File: config.mk
export PLATFORM = ihp-sg13g2
export DESIGN_NAME = fifo_sync_cfg
export DESIGN_NICKNAME = d
export VERILOG_FILES = /design/src/rtl/fifo_pkg.sv /design/src/rtl/fifo_ram_dp.sv /design/src/rtl/fifo_sync_cfg.sv
export SDC_FILE = /design/constraint.sdc
export NUM_CORES = 1
export LEC_CHECK = 0
export ABC_AREA = 1
export BUFFER_PORTS_ARGS = -buffer_cell sg13g2_buf_2
export CAP_MARGIN = 20
export CORE_ASPECT_RATIO = 1.2
export CORE_MARGIN = 24
export CORE_UTILIZATION = 50
export DETAILED_ROUTE_END_ITERATION = 16
export PLACE_DENSITY = 0.74
export SLEW_MARGIN = 30
export SYNTH_ARGS = -nofsm -noshare
export SYNTH_HDL_FRONTEND = slang
export SYNTH_SLANG_ARGS = --single-unit
File: constraint.sdc
create_clock -name clk -period 2.46 [get_ports clk]
set_input_delay 0.492 -clock clk [delete_from_list [all_inputs] [get_ports clk]]
set_output_delay 0.492 -clock clk [all_outputs]
set_load 0.02 [all_outputs]
File: src/rtl/fifo_pkg.sv
// ---------------------------------------------------------------------------
// fifo_pkg
// Shared types for the FIFO family.
//   rd_mode_e    : read-port flavour (standard registered read or FWFT)
//   fifo_cfg_st  : bundle of the elaboration-time configuration of one FIFO
//   ptr_t/cnt_t  : pointer and occupancy types for the default 8-entry FIFO
//                  (one extra bit: wrap bit for pointers, DEPTH for counts)
//   depth_of()   : number of entries for a given address width
// ---------------------------------------------------------------------------
package fifo_pkg;

  typedef enum logic {
    RD_STD  = 1'b0,
    RD_FWFT = 1'b1
  } rd_mode_e;

  typedef struct packed {
    int unsigned w_data;
    int unsigned w_addr;
    logic        fwft;
    int unsigned afull_th;
    int unsigned aempty_th;
  } fifo_cfg_st;

  localparam int unsigned FIFO_W_ADDR = 3;

  typedef logic [FIFO_W_ADDR:0] ptr_t;
  typedef logic [FIFO_W_ADDR:0] cnt_t;

  function automatic int unsigned depth_of(input int unsigned w_addr);
    return 32'd1 << w_addr;
  endfunction

endpackage

File: src/rtl/fifo_ram_dp.sv
// ---------------------------------------------------------------------------
// fifo_ram_dp
// Storage array for the FIFO: one synchronous write port, one read port.
// The read is combinational from the array; with REG_RD=1 it is captured in
// an output register on re_i (reset to zero), otherwise it is passed through.
// Ports:
//   clk, rst          clock, asynchronous active-low reset (output reg only)
//   we_i/waddr_i/wdata_i   write port
//   re_i/raddr_i      read enable (registered mode only) and read address
//   rdata_o           read data
// ---------------------------------------------------------------------------
module fifo_ram_dp #(
  parameter int unsigned W_DATA = 5,
  parameter int unsigned W_ADDR = 3,
  parameter bit          REG_RD = 1'b1
) (
  input  logic              clk,
  input  logic              rst,
  input  logic              we_i,
  input  logic [W_ADDR-1:0] waddr_i,
  input  logic [W_DATA-1:0] wdata_i,
  input  logic              re_i,
  input  logic [W_ADDR-1:0] raddr_i,
  output logic [W_DATA-1:0] rdata_o
);

  import fifo_pkg::*;

  localparam int unsigned DEPTH = depth_of(W_ADDR);

  logic [W_DATA-1:0] mem_q [DEPTH];
  logic [W_DATA-1:0] rd_comb;

  // NOTE: the storage array has no reset; occupancy is tracked by the
  // pointers, so stale words are never observable and a reset here would
  // only prevent the array from mapping onto RAM.
  always_ff @(posedge clk) begin
    if (we_i) mem_q[waddr_i] <= wdata_i;
  end

  assign rd_comb = mem_q[raddr_i];

  if (REG_RD) begin : g_reg_rd
    logic [W_DATA-1:0] rdata_d, rdata_q;

    // NOTE: combinational logic uses blocking '=' with a default first so
    // no path leaves the variable unassigned (which would infer a latch);
    // state registers use non-blocking '<=' only.
    always_comb begin
      rdata_d = rdata_q;
      if (re_i) rdata_d = rd_comb;
    end

    always_ff @(posedge clk or negedge rst) begin
      if (!rst) rdata_q <= '0;
      else      rdata_q <= rdata_d;
    end

    assign rdata_o = rdata_q;
  end else begin : g_comb_rd
    logic unused_rd_ctrl;
    assign unused_rd_ctrl = ^{re_i, rst};
    assign rdata_o        = rd_comb;
  end

endmodule

File: src/rtl/fifo_sync_cfg.sv
// ---------------------------------------------------------------------------
// fifo_sync_cfg
// Single-clock FIFO with configurable width/depth, standard or FWFT read,
// registered occupancy count, programmable almost-full/almost-empty flags,
// sticky overflow/underflow flags and a synchronous flush.
// Ports:
//   clk, rst            clock (rising edge), asynchronous active-low reset
//   clear_i             synchronous flush (priority over push/pop)
//   push_i, data_i      write request and data
//   pop_i               read request
//   data_o, valid_o     read data and its qualifier (mode dependent)
//   full_o, empty_o     count == DEPTH / count == 0
//   afull_o, aempty_o   count >= AFULL_TH / count <= AEMPTY_TH
//   count_o             occupancy 0..DEPTH
//   ovf_o, udf_o        sticky rejected-push / rejected-pop flags
// ---------------------------------------------------------------------------
module fifo_sync_cfg #(
  parameter int unsigned W_DATA    = 5,
  parameter int unsigned W_ADDR    = 3,
  parameter bit          FWFT      = 1'b0,
  parameter int unsigned AFULL_TH  = 6,
  parameter int unsigned AEMPTY_TH = 1
) (
  input  logic              clk,
  input  logic              rst,
  input  logic              clear_i,
  input  logic              push_i,
  input  logic [W_DATA-1:0] data_i,
  input  logic              pop_i,
  output logic [W_DATA-1:0] data_o,
  output logic              valid_o,
  output logic              full_o,
  output logic              empty_o,
  output logic              afull_o,
  output logic              aempty_o,
  output logic [W_ADDR:0]   count_o,
  output logic              ovf_o,
  output logic              udf_o
);

  import fifo_pkg::*;

  localparam fifo_cfg_st CFG = '{
    w_data:    W_DATA,
    w_addr:    W_ADDR,
    fwft:      FWFT,
    afull_th:  AFULL_TH,
    aempty_th: AEMPTY_TH
  };

  localparam rd_mode_e RD_MODE = CFG.fwft ? RD_FWFT : RD_STD;

  // Pointer/count types sized for this instance's address width.
  typedef logic [W_ADDR:0] ptr_w_t;
  typedef logic [W_ADDR:0] cnt_w_t;

  localparam cnt_w_t AFULL_C  = cnt_w_t'(CFG.afull_th);
  localparam cnt_w_t AEMPTY_C = cnt_w_t'(CFG.aempty_th);

  ptr_w_t wr_ptr_d, wr_ptr_q;
  ptr_w_t rd_ptr_d, rd_ptr_q;
  cnt_w_t count_d,  count_q;
  logic   ovf_d,    ovf_q;
  logic   udf_d,    udf_q;
  logic   valid_d,  valid_q;

  logic full, empty;
  logic push_acc, pop_acc;
  logic we, re;
  logic [W_DATA-1:0] ram_rdata;

  // Wrap-bit pointers: equal means empty; same slot on opposite laps means full.
  assign empty = (wr_ptr_q == rd_ptr_q);
  assign full  = (wr_ptr_q[W_ADDR] != rd_ptr_q[W_ADDR]) &&
                 (wr_ptr_q[W_ADDR-1:0] == rd_ptr_q[W_ADDR-1:0]);

  // A push at full is still taken when a pop frees the slot in the same
  // edge; a pop at empty is never taken, even alongside a push.
  assign pop_acc  = pop_i & ~empty;
  assign push_acc = push_i & (~full | pop_acc);

  // Flush suppresses storage activity so the read register holds its value.
  assign we = push_acc & ~clear_i;
  assign re = pop_acc  & ~clear_i;

  always_comb begin
    wr_ptr_d = wr_ptr_q;
    rd_ptr_d = rd_ptr_q;
    count_d  = count_q;
    ovf_d    = ovf_q;
    udf_d    = udf_q;
    valid_d  = 1'b0;
    if (clear_i) begin
      wr_ptr_d = '0;
      rd_ptr_d = '0;
      count_d  = '0;
      ovf_d    = 1'b0;
      udf_d    = 1'b0;
    end else begin
      if (push_acc) wr_ptr_d = wr_ptr_q + 1'b1;
      if (pop_acc)  rd_ptr_d = rd_ptr_q + 1'b1;
      if (push_acc && !pop_acc) count_d = count_q + 1'b1;
      if (pop_acc && !push_acc) count_d = count_q - 1'b1;
      if (push_i && !push_acc) ovf_d = 1'b1;
      if (pop_i  && !pop_acc)  udf_d = 1'b1;
      valid_d = pop_acc;
    end
  end

  always_ff @(posedge clk or negedge rst) begin
    if (!rst) begin
      wr_ptr_q <= '0;
      rd_ptr_q <= '0;
      count_q  <= '0;
      ovf_q    <= 1'b0;
      udf_q    <= 1'b0;
      valid_q  <= 1'b0;
    end else begin
      wr_ptr_q <= wr_ptr_d;
      rd_ptr_q <= rd_ptr_d;
      count_q  <= count_d;
      ovf_q    <= ovf_d;
      udf_q    <= udf_d;
      valid_q  <= valid_d;
    end
  end

  // The registered read samples the array before the same-edge write lands,
  // so a push+pop at full returns the oldest word.
  fifo_ram_dp #(
    .W_DATA (W_DATA),
    .W_ADDR (W_ADDR),
    .REG_RD (RD_MODE == RD_STD)
  ) u_ram (
    .clk     (clk),
    .rst     (rst),
    .we_i    (we),
    .waddr_i (wr_ptr_q[W_ADDR-1:0]),
    .wdata_i (data_i),
    .re_i    (re),
    .raddr_i (rd_ptr_q[W_ADDR-1:0]),
    .rdata_o (ram_rdata)
  );

  if (RD_MODE == RD_FWFT) begin : g_fwft
    logic unused_valid;
    assign unused_valid = valid_q;
    // Gate the head word so an empty FIFO presents zero rather than stale RAM.
    assign data_o  = empty ? '0 : ram_rdata;
    assign valid_o = ~empty;
  end else begin : g_std
    assign data_o  = ram_rdata;
    assign valid_o = valid_q;
  end

  assign full_o   = full;
  assign empty_o  = empty;
  assign afull_o  = (count_q >= AFULL_C);
  assign aempty_o = (count_q <= AEMPTY_C);
  assign count_o  = count_q;
  assign ovf_o    = ovf_q;
  assign udf_o    = udf_q;

endmodule

==> impl_metrics.env, run 1 <==
export IMPL_status="finished with violations"
export IMPL_violations="max-fanout violations"
export IMPL_seq_area_frac_synth_pct=56.5
export IMPL_netlist_instances=306
export IMPL_gr_usage_metal4_pct=0.0202
export IMPL_numCtsBuffers=17
export IMPL_drt_wl_total_um=9120
export IMPL_cap_violations=0
export IMPL_max_slew_margin_rel_pct=90.6
export IMPL_path_buf_inv=2
export IMPL_synth_top_area_cell="dfrbpq_1"
export IMPL_start_util_pct=53.0
export IMPL_layout_nets=408
export IMPL_synth_area_mm2=0.00520
export IMPL_synth_top_area_share_pct=56.5
export IMPL_synthTopCellsByCount="60 x dfrbpq_1, 59 x nand2_1, 50 x o21ai_1"
export IMPL_n_antenna_cell=0
export IMPL_gr_total_overflow=0
export IMPL_ir_worst_vdd_uv=3090
export IMPL_path_max_fanout=7
export IMPL_place_ws_ps=875
export IMPL_drt_iter0_drc=113
export IMPL_grt_usage_pct=5.92
export IMPL_syn_avg_cell_area_um2=17.0
export IMPL_tapCellCount=0
export IMPL_hold_violations=0
export IMPL_cts_resized=0
export IMPL_route_metal4_wl_um=236
export IMPL_cts_root_buf="buf_4"
export IMPL_cpPeakStageDelay_ps=300
export IMPL_dp_hpwl_um=6930
export IMPL_vias_per_cell=5.75
export IMPL_final_seq_area_mm2=0.00294
export IMPL_drv_fanout=1
export IMPL_cts_tree="done"
export IMPL_maxSlewViolCount=0
export IMPL_grt_use_metal2_pct=14.9
export IMPL_rsz0062_at_grt="no"
export IMPL_htreeDepth=4
export IMPL_critPathRequiredTime_ps=1970
export IMPL_gp_congestion=0.518
export IMPL_busiest_layer="Metal2"
export IMPL_fin_crit_sh_pct=68.4
export IMPL_fin_setup_tns_ps=0
export IMPL_ant_nets=0
export IMPL_synth_warnings=1
export IMPL_fin_skew_ps=6.00
export IMPL_holdWs_ps=285
export IMPL_die_width_um=141
export IMPL_drive_above_1_share_pct=15.0
export IMPL_wl_per_cell_um=22.8
export IMPL_path_delay_family="flip-flops"
export IMPL_period_needed_ps=1680
export IMPL_worstPathCellList="xnor2_1, nand2_1, nor2b_2, nand2_2, inv_1, buf_2"
export IMPL_cp_slowest_cell="dfrbpq_1"
export IMPL_end_kind="output port"
export IMPL_synthTopCellsByArea="dfrbpq_1 57%, o21ai_1 8.7%, nand2_1 8.2%"
export IMPL_drc=0
export IMPL_finalPower_uw=2760
export IMPL_io_buffers=25
export IMPL_synth_seq_cells=60
export IMPL_fin_ws_ps=778
export IMPL_cts_sinks=60
export IMPL_cts_setup_buffers=0
export IMPL_grt_antenna_before_repair=0
export IMPL_die_h_um=160
export IMPL_final_setup_viol_count=0
export IMPL_metal2_length_um=4870
export IMPL_dr_pass1_iters=4
export IMPL_grt_pass1_vias=2394
export IMPL_wl_metal3_um=4010
export IMPL_clkSlewWorstSetupHoldPaths_ps=30
export IMPL_hold_class="register to register"
export IMPL_fmax_mhz=595
export IMPL_ios=26
export IMPL_multiInputGateArea_mm2=0.00204
export IMPL_critical_path_class="register to output port"
export IMPL_hold_buffers=0
export IMPL_start_kind="register"
export IMPL_clockBufferDepth=2
export IMPL_dr_total_vias=2298
export IMPL_synthFlopType="dfrbpq_1"
export IMPL_fill_cells=505
export IMPL_critPathArrivalTime_ps=1190
export IMPL_grt_max_degree=17
export IMPL_worst_pin_slew_ps=235
export IMPL_grt_use_metal3_pct=9.33
export IMPL_power_density_mw_per_mm2=447
export IMPL_yosysMostFrequentCell="dfrbpq_1"
export IMPL_clock_latency_ps=330
export IMPL_core_area_mm2=0.00981
export IMPL_fp_row_count=28
export IMPL_grt_pass1_wl_um=14800
export IMPL_ys_types=28
export IMPL_dieArea_mm2=0.0225
export IMPL_area_growth_pct=18.6
export IMPL_leakage_uw=0.262
cells by family (layout without fill, tap and decap cells):
logic type / after synthesis / in the layout / share of synthesized area [%]
mux: 10 / 10 / 3.49
other cells: 1 / 40 / 0.140
compound gates: 79 / 79 / 15.3
xor+xnor: 5 / 5 / 1.40
simple gates: 118 / 118 / 18.9
buf+inv: 33 / 88 / 4.19
flops: 60 / 60 / 56.5
power by group:
part | internal [uW] | switching, uW | total (uW)
sequential | 1540 | 68.6 | 1610
combinational | 163 | 219 | 382
clock | 493 | 273 | 767
final cells by class:
type | instances | share of cell area (%)
repair buffers | 41 | 5.56
clock inverters | 4 | 0.353
multi-input cells | 212 | 33.0
flip-flops and latches | 60 | 47.7
tie cells | 40 | 4.71
inverters | 26 | 2.32
clock buffers | 17 | 6.36
stage by stage:
stage,area (um2),util (%),cells
final,6170,62.9,400
after global placement,5750,58.7,379
after detailed placement,5750,58.7,379
after CTS,6170,62.9,400
after floorplan,5480,-,345
after global routing,6170,62.9,400
tightest hold or removal path, cell delays in order, from the launching register on:
cell	delay, ps
dfrbpq_1	170
a21oi_1	50
nor2_1	30
cell usage in the layout, fill, tap and decap left out, drive strengths merged, types with 4 or more instances in the layout:
master and instances:
nand2 72, dfrbpq 60, buf 58, o21ai 50, tiehi 40, inv 30
nor2 16, a21oi 11, nand3 10, mux2 10, a221oi 9, a21o 8
nand2b 8, xnor2 5, nor2b 4
routing by layer:
metal,vias up,part of all wire [%]
Metal5,-,0
Metal4,0,2.6
Metal3,44,44
Metal2,1017,53
Metal1,1237,-
path summary, 6_finish.rpt:
path / depth (start not counted) / slack, ps / startpoint / end
max: 6 / 780 / rd_ptr_q[0] / empty_o
min: 2 / 280 / udf_o / udf_o
max reg2reg: 12 / 970 / rd_ptr_q[0] / u_ram.mem_q[7][3]
min reg2reg: 2 / 280 / udf_o / udf_o
max in group asynchronous: 3 / 1530 / rst / u_ram.rdata_o[2]
min in group asynchronous: 1 / 420 / rst / wr_ptr_q[3]
flip-flops by register name, indices dropped and copies added (netlist names):
| register | count |
|---|---|
| u_ram.mem_q | 40 |
| count_o | 4 |
| u_ram.rdata_o | 5 |
| ovf_o | 1 |
| wr_ptr_q | 4 |
| rd_ptr_q | 4 |
| valid_o | 1 |
| udf_o | 1 |
Note: power is estimated with default switching activity, not from simulation.
==> run 2: changes to the inputs <==
- PLACE_DENSITY: 0.74 -> 0.77
- clock period: 2.46 -> 1.4 ns (I/O delays scaled with it)
==> impl_metrics.env, run 2 (synthesized netlist as in run 1, its figures left out) <==
export IMPL_status="finished with violations"
export IMPL_violations="max-fanout violations"
export IMPL_seq_power_share_pct=58.2
export IMPL_io_buffers=25
export IMPL_final_common_cell="nand2_1"
export IMPL_path_buf_inv=2
export IMPL_end_kind="output port"
export IMPL_fin_setup_tns_ps=0
export IMPL_grt_pass1_vias=2394
export IMPL_switching_share_pct=20.1
export IMPL_drt_iter0_drc=133
export IMPL_clock_latency_ps=330
export IMPL_max_slew_margin_rel_pct=91.3
export IMPL_numCtsBuffers=17
export IMPL_largest_register_ffs=40
export IMPL_n_antenna_cell=0
export IMPL_fin_crit_sh_pct=93.7
export IMPL_die_h_um=160
export IMPL_critPathArrivalTime_ps=1030
export IMPL_final_core_util_pct=63.9
export IMPL_cts_root_buf="buf_4"
export IMPL_hold_class="primary input to register"
export IMPL_place_ws_ps=85.2
export IMPL_netSwitchingPower_uw=974
export IMPL_clockBufferDepth=2
export IMPL_cts_sinks=60
export IMPL_ios=26
export IMPL_grt_max_degree=17
export IMPL_layout_nets=416
export IMPL_core_area_mm2=0.00981
export IMPL_critical_path_class="register to output port"
export IMPL_dieArea_mm2=0.0225
export IMPL_tapCellCount=0
export IMPL_drv_fanout=1
export IMPL_ir_worst_vdd_uv=7790
export IMPL_drt_wl_total_um=9170
export IMPL_start_util_pct=53.0
export IMPL_clkSlewWorstSetupHoldPaths_ps=30
export IMPL_dr_pass1_iters=4
export IMPL_worstPathCellList="xnor2_1, nand2_1, nor2b_2, nand2_2, inv_1, buf_2"
export IMPL_pwr_share_comb_pct=14.2
export IMPL_grt_pass1_wl_um=14700
export IMPL_final_setup_viol_count=0
export IMPL_rsz0062_at_grt="yes"
export IMPL_final_cell_mix="59 x nand2_1, 56 x dfrbpq_1, 50 x o21ai_1"
export IMPL_gp_congestion=0.522
export IMPL_fp_row_count=28
export IMPL_fmax_mhz=762
export IMPL_leakage_uw=0.256
export IMPL_gr_total_overflow=0
export IMPL_holdWs_ps=107
export IMPL_die_width_um=141
export IMPL_power_density_mw_per_mm2=774
export IMPL_drc=0
export IMPL_placed_area_mm2=0.00580
export IMPL_drive_above_1_share_pct=18.4
export IMPL_final_area_mm2=0.00626
export IMPL_p_clk_share_pct=27.6
export IMPL_htreeDepth=4
export IMPL_area_growth_pct=20.4
export IMPL_path_delay_family="simple AND/OR/NAND/NOR gates"
export IMPL_dp_hpwl_um=6990
export IMPL_critPathRequiredTime_ps=1120
export IMPL_start_kind="register"
export IMPL_hold_violations=0
export IMPL_ant_nets=0
export IMPL_cts_tree="done"
export IMPL_grt_usage_pct=5.90
export IMPL_dr_total_vias=2373
export IMPL_path_max_fanout=5
export IMPL_maxSlewViolCount=0
export IMPL_cpPeakStageDelay_ps=210
export IMPL_internal_power_uw=3870
export IMPL_fin_skew_ps=6.31
export IMPL_period_needed_ps=1310
export IMPL_fin_ws_ps=87.7
export IMPL_worst_pin_slew_ps=218
export IMPL_cp_slowest_cell="dfrbpq_2"
export IMPL_top_register="u_ram.mem_q"
export IMPL_vias_per_cell=5.82
export IMPL_wl_per_cell_um=22.5
export IMPL_grt_antenna_before_repair=0
export IMPL_cap_violations=0
## run 2: cell types whose count changed in the layout (fill, tap and decap cells not counted)
| cell | before | now |
|---|---|---|
| buf_1 | 16 | 13 |
| buf_2 | 25 | 34 |
| buf_4 | 1 | 3 |
| dfrbpq_1 | 60 | 56 |
| dfrbpq_2 | 0 | 4 |
## run 2: metal layers
| layer | routed length [um] | GRT usage (%) | vias to the layer above |
|---|---|---|---|
| Metal1 | - | - | 1247 |
| Metal2 | 4620 | 14.0 | 1059 |
| Metal3 | 4040 | 9.61 | 65 |
| Metal4 | 496 | 0.443 | 2 |
| Metal5 | 7 | 0 | - |
## run 2: power groups by stage
stage	logic [uW]	registers, uW	clock network (uW)
floorplan	400	2870	0
global placement	668	2840	0
detailed placement	688	2840	0
CTS	691	2820	1370
global route	762	2850	1460
finish	689	2820	1330
## run 2: metrics by stage
| stage | cells | power (uW) |
|---|---|---|
| finish | 408 | 4850 |
| detailed placement | 382 | 3530 |
| floorplan | 345 | 3270 |
| global placement | 382 | 3510 |
| CTS | 403 | 4880 |
| global route | 408 | 5070 |
## run 2: final cells by class
class | count | area (um2)
flip-flops and latches | 60 | 2950
inverters | 26 | 143
clock buffers | 17 | 392
fillers | 503 | 3540
clock inverters | 4 | 21.8
multi-input cells | 212 | 2040
tie cells | 40 | 290
repair buffers | 49 | 432
## run 2: worst reg2reg max path, delay by kind of cell, from the launching register on
family	cells	stage delay, ps
flip-flops	1	210
buffers and inverters	1	140
AO/OA/AOI/OAI	1	120
XOR/XNOR	1	100
AND/OR/NAND/NOR	5	580
## run 2: worst paths after layout
kind | start | to | slack, ps | cells past startpoint
setup / recovery | wr_ptr_q[2] | empty_o | 90 | 6
hold / removal | clear_i | ovf_o | 110 | 2
setup reg to reg | wr_ptr_q[1] | u_ram.mem_q[0][4] | 110 | 8
hold reg to reg | udf_o | udf_o | 280 | 2
max in group asynchronous | rst | u_ram.rdata_o[2] | 920 | 2
min in group asynchronous | rst | wr_ptr_q[0] | 190 | 1
## run 2: what timing repair did
item | in CTS | in global routing
pin swaps | 0 | 1
setup buffers | 0 | 5
gates cloned | 0 | 0
endpoints found under the hold margin | 0 | 0
hold buffers | 0 | 0
setup endpoints to repair | 1 | 14
resized for setup | 1 | 3
==> run 3: changes to the inputs <==
- ABC_AREA: 1 -> default
- CTS_CLUSTER_SIZE: default -> 7
- PLACE_DENSITY: 0.77 -> 0.76
- RECOVER_POWER: default -> 25
==> impl_metrics.env, run 3 <==
export IMPL_ant_nets=0
export IMPL_r2r_end="count_o[2]"
export IMPL_drt_wl_total_um=9780
export IMPL_cp_slowest_cell="dfrbpq_2"
export IMPL_synthTopCellsByCount="60 x dfrbpq_1, 44 x mux2_1, 22 x nor2_1"
export IMPL_cts_sinks=60
export IMPL_synth_top_area_share_pct=52.9
export IMPL_ir_worst_vdd_uv=5890
export IMPL_drv_fanout=1
export IMPL_tapCellCount=0
export IMPL_violations="max-fanout violations, negative setup slack"
export IMPL_final_cell_mix="55 x dfrbpq_1, 44 x mux2_1, 40 x tiehi"
export IMPL_start_kind="register"
export IMPL_dr_total_vias=2260
export IMPL_critPathArrivalTime_ps=1130
export IMPL_final_setup_viol_count=2
export IMPL_synth_seq_cells=60
export IMPL_final_seq_area_mm2=0.00295
export IMPL_syn_avg_cell_area_um2=21.6
export IMPL_holdPathEnd="count_o[0]"
export IMPL_dp_hpwl_um=7150
export IMPL_hold_depth=2
export IMPL_gp_congestion=0.512
export IMPL_fin_setup_tns_ps=-23.1
export IMPL_hold_class="primary input to register"
export IMPL_leakage_uw=0.281
export IMPL_synthFlopType="dfrbpq_1"
export IMPL_largest_register_ffs=40
export IMPL_fill_cells=511
export IMPL_fmax_mhz=708
export IMPL_drc=0
export IMPL_synth_warnings=1
export IMPL_dieArea_mm2=0.0236
export IMPL_multiInputGateArea_mm2=0.00234
export IMPL_synth_top_area_cell="dfrbpq_1"
export IMPL_clockBufferDepth=2
export IMPL_seq_area_frac_synth_pct=52.9
export IMPL_cts_tree="done"
export IMPL_holdCritStartpoint="clear_i"
export IMPL_layout_nets=381
export IMPL_grt_max_degree=17
export IMPL_fp_row_count=29
export IMPL_cpPeakStageDelay_ps=200
export IMPL_placed_area_mm2=0.00605
export IMPL_die_width_um=144
export IMPL_worst_pin_slew_ps=282
export IMPL_holdWs_ps=118
export IMPL_fin_skew_ps=4.65
export IMPL_rsz0062_at_grt="yes"
export IMPL_end_kind="output port"
export IMPL_critical_path_class="register to output port"
export IMPL_gr_total_overflow=0
export IMPL_maxSlewViolCount=0
export IMPL_drive_above_1_share_pct=17.7
export IMPL_htreeDepth=4
export IMPL_ys_types=29
export IMPL_final_area_mm2=0.00671
export IMPL_grt_pass1_vias=2300
export IMPL_die_h_um=163
export IMPL_critPathRequiredTime_ps=1120
export IMPL_yosysMostFrequentCell="dfrbpq_1"
export IMPL_fin_ws_ps=-11.8
export IMPL_grt_antenna_before_repair=0
export IMPL_r2r_start="wr_ptr_q[2]"
export IMPL_path_max_fanout=2
export IMPL_period_needed_ps=1410
export IMPL_drt_iter0_drc=116
export IMPL_final_common_cell="dfrbpq_1"
export IMPL_start_util_pct=52.8
export IMPL_grt_usage_pct=5.89
export IMPL_max_slew_margin_rel_pct=88.8
export IMPL_dr_pass1_iters=4
export IMPL_final_core_util_pct=63.8
export IMPL_numCtsBuffers=17
export IMPL_worstPathCellList="buf_2, xnor2_1, nand4_1, inv_1, buf_8"
export IMPL_fin_crit_sh_pct=101
export IMPL_area_growth_pct=20.8
export IMPL_grt_pass1_wl_um=15200
export IMPL_hold_violations=0
export IMPL_cap_violations=0
export IMPL_clkSlewWorstSetupHoldPaths_ps=30
export IMPL_cts_root_buf="buf_4"
export IMPL_r2r_cells=10
export IMPL_synth_area_mm2=0.00556
export IMPL_synthTopCellsByArea="dfrbpq_1 53%, mux2_1 14%, mux4_1 6.9%"
export IMPL_r2r_setup_slack_ps=10
export IMPL_core_area_mm2=0.0105
export IMPL_top_register="u_ram.mem_q"
export IMPL_status="finished with violations"
export IMPL_power_density_mw_per_mm2=765
export IMPL_netlist_instances=257
export IMPL_n_antenna_cell=0
export IMPL_vias_per_cell=6.06
export IMPL_ios=26
export IMPL_clock_latency_ps=330
export IMPL_io_buffers=25
export IMPL_wl_per_cell_um=26.2
-- run 3: how the worst max path moves through the flow --
stage                startpoint           endpoint  slack [ps]  cells past startpoint
finish              wr_ptr_q[2]            empty_o         -10                      5
global placement    rd_ptr_q[0]   u_ram.rdata_o[4]          10                      5
global route        rd_ptr_q[3]            empty_o         -70                      5
floorplan           rd_ptr_q[0]  u_ram.mem_q[3][0]          20                      7
detailed placement  rd_ptr_q[0]  u_ram.mem_q[4][1]          -9                      5
CTS                 rd_ptr_q[3]             full_o           3                      5
-- run 3: report_power, final --
part	switching, uW	total, uW	internal (uW)
clock network	489	1360	868
registers	126	2850	2730
logic	431	923	492
-- run 3: worst max-delay path: cells and delay by family, from the launching register on --
kind          cells  cell delay [ps]
buf+inv           3              300
flops             1              200
xor+xnor          1              120
simple gates      1              180
-- run 3: metal layers --
metal	wire length [um]	up-vias	global-route usage [%]
Metal5	0	-	0
Metal4	450	0	0.392
Metal3	3890	62	8.47
Metal2	5440	1037	15.7
Metal1	-	1161	-
-- run 3: per-stage QoR --
| step | cells | setup WS [ps] | power, uW |
|---|---|---|---|
| after floorplan | 296 | 22.4 | 3480 |
| after global placement | 331 | 14.2 | 3720 |
| after detailed placement | 331 | -9.38 | 3740 |
| after CTS | 361 | 2.82 | 5130 |
| after global routing | 373 | -70.2 | 5340 |
| final | 373 | -11.8 | 5130 |
-- run 3: area by class of cell --
type	count	area share, %
multi-input cells	170	34.9
clock inverters	4	0.324
clock buffers	17	5.84
inverters	10	0.811
flip-flops and latches	60	43.9
repair buffers	72	9.92
tie cells	40	4.32
-- run 3: repair_timing --
action,CTS,global route
gates cloned,0,0
hold buffers,0,0
pin swaps,6,11
gates resized for setup,7,5
setup buffers,9,12
setup endpoints to repair,13,40
-- run 3: cell families after synthesis --
| family | share of synthesized area, % |
|---|---|
| AOI/OAI and AO/OA | 4.77 |
| xor gates and xnor gates | 3.40 |
| buffers and inverters | 4.90 |
| DFF | 52.9 |
| muxes | 21.2 |
| other | 0.131 |
| and+or+nand+nor | 12.7 |
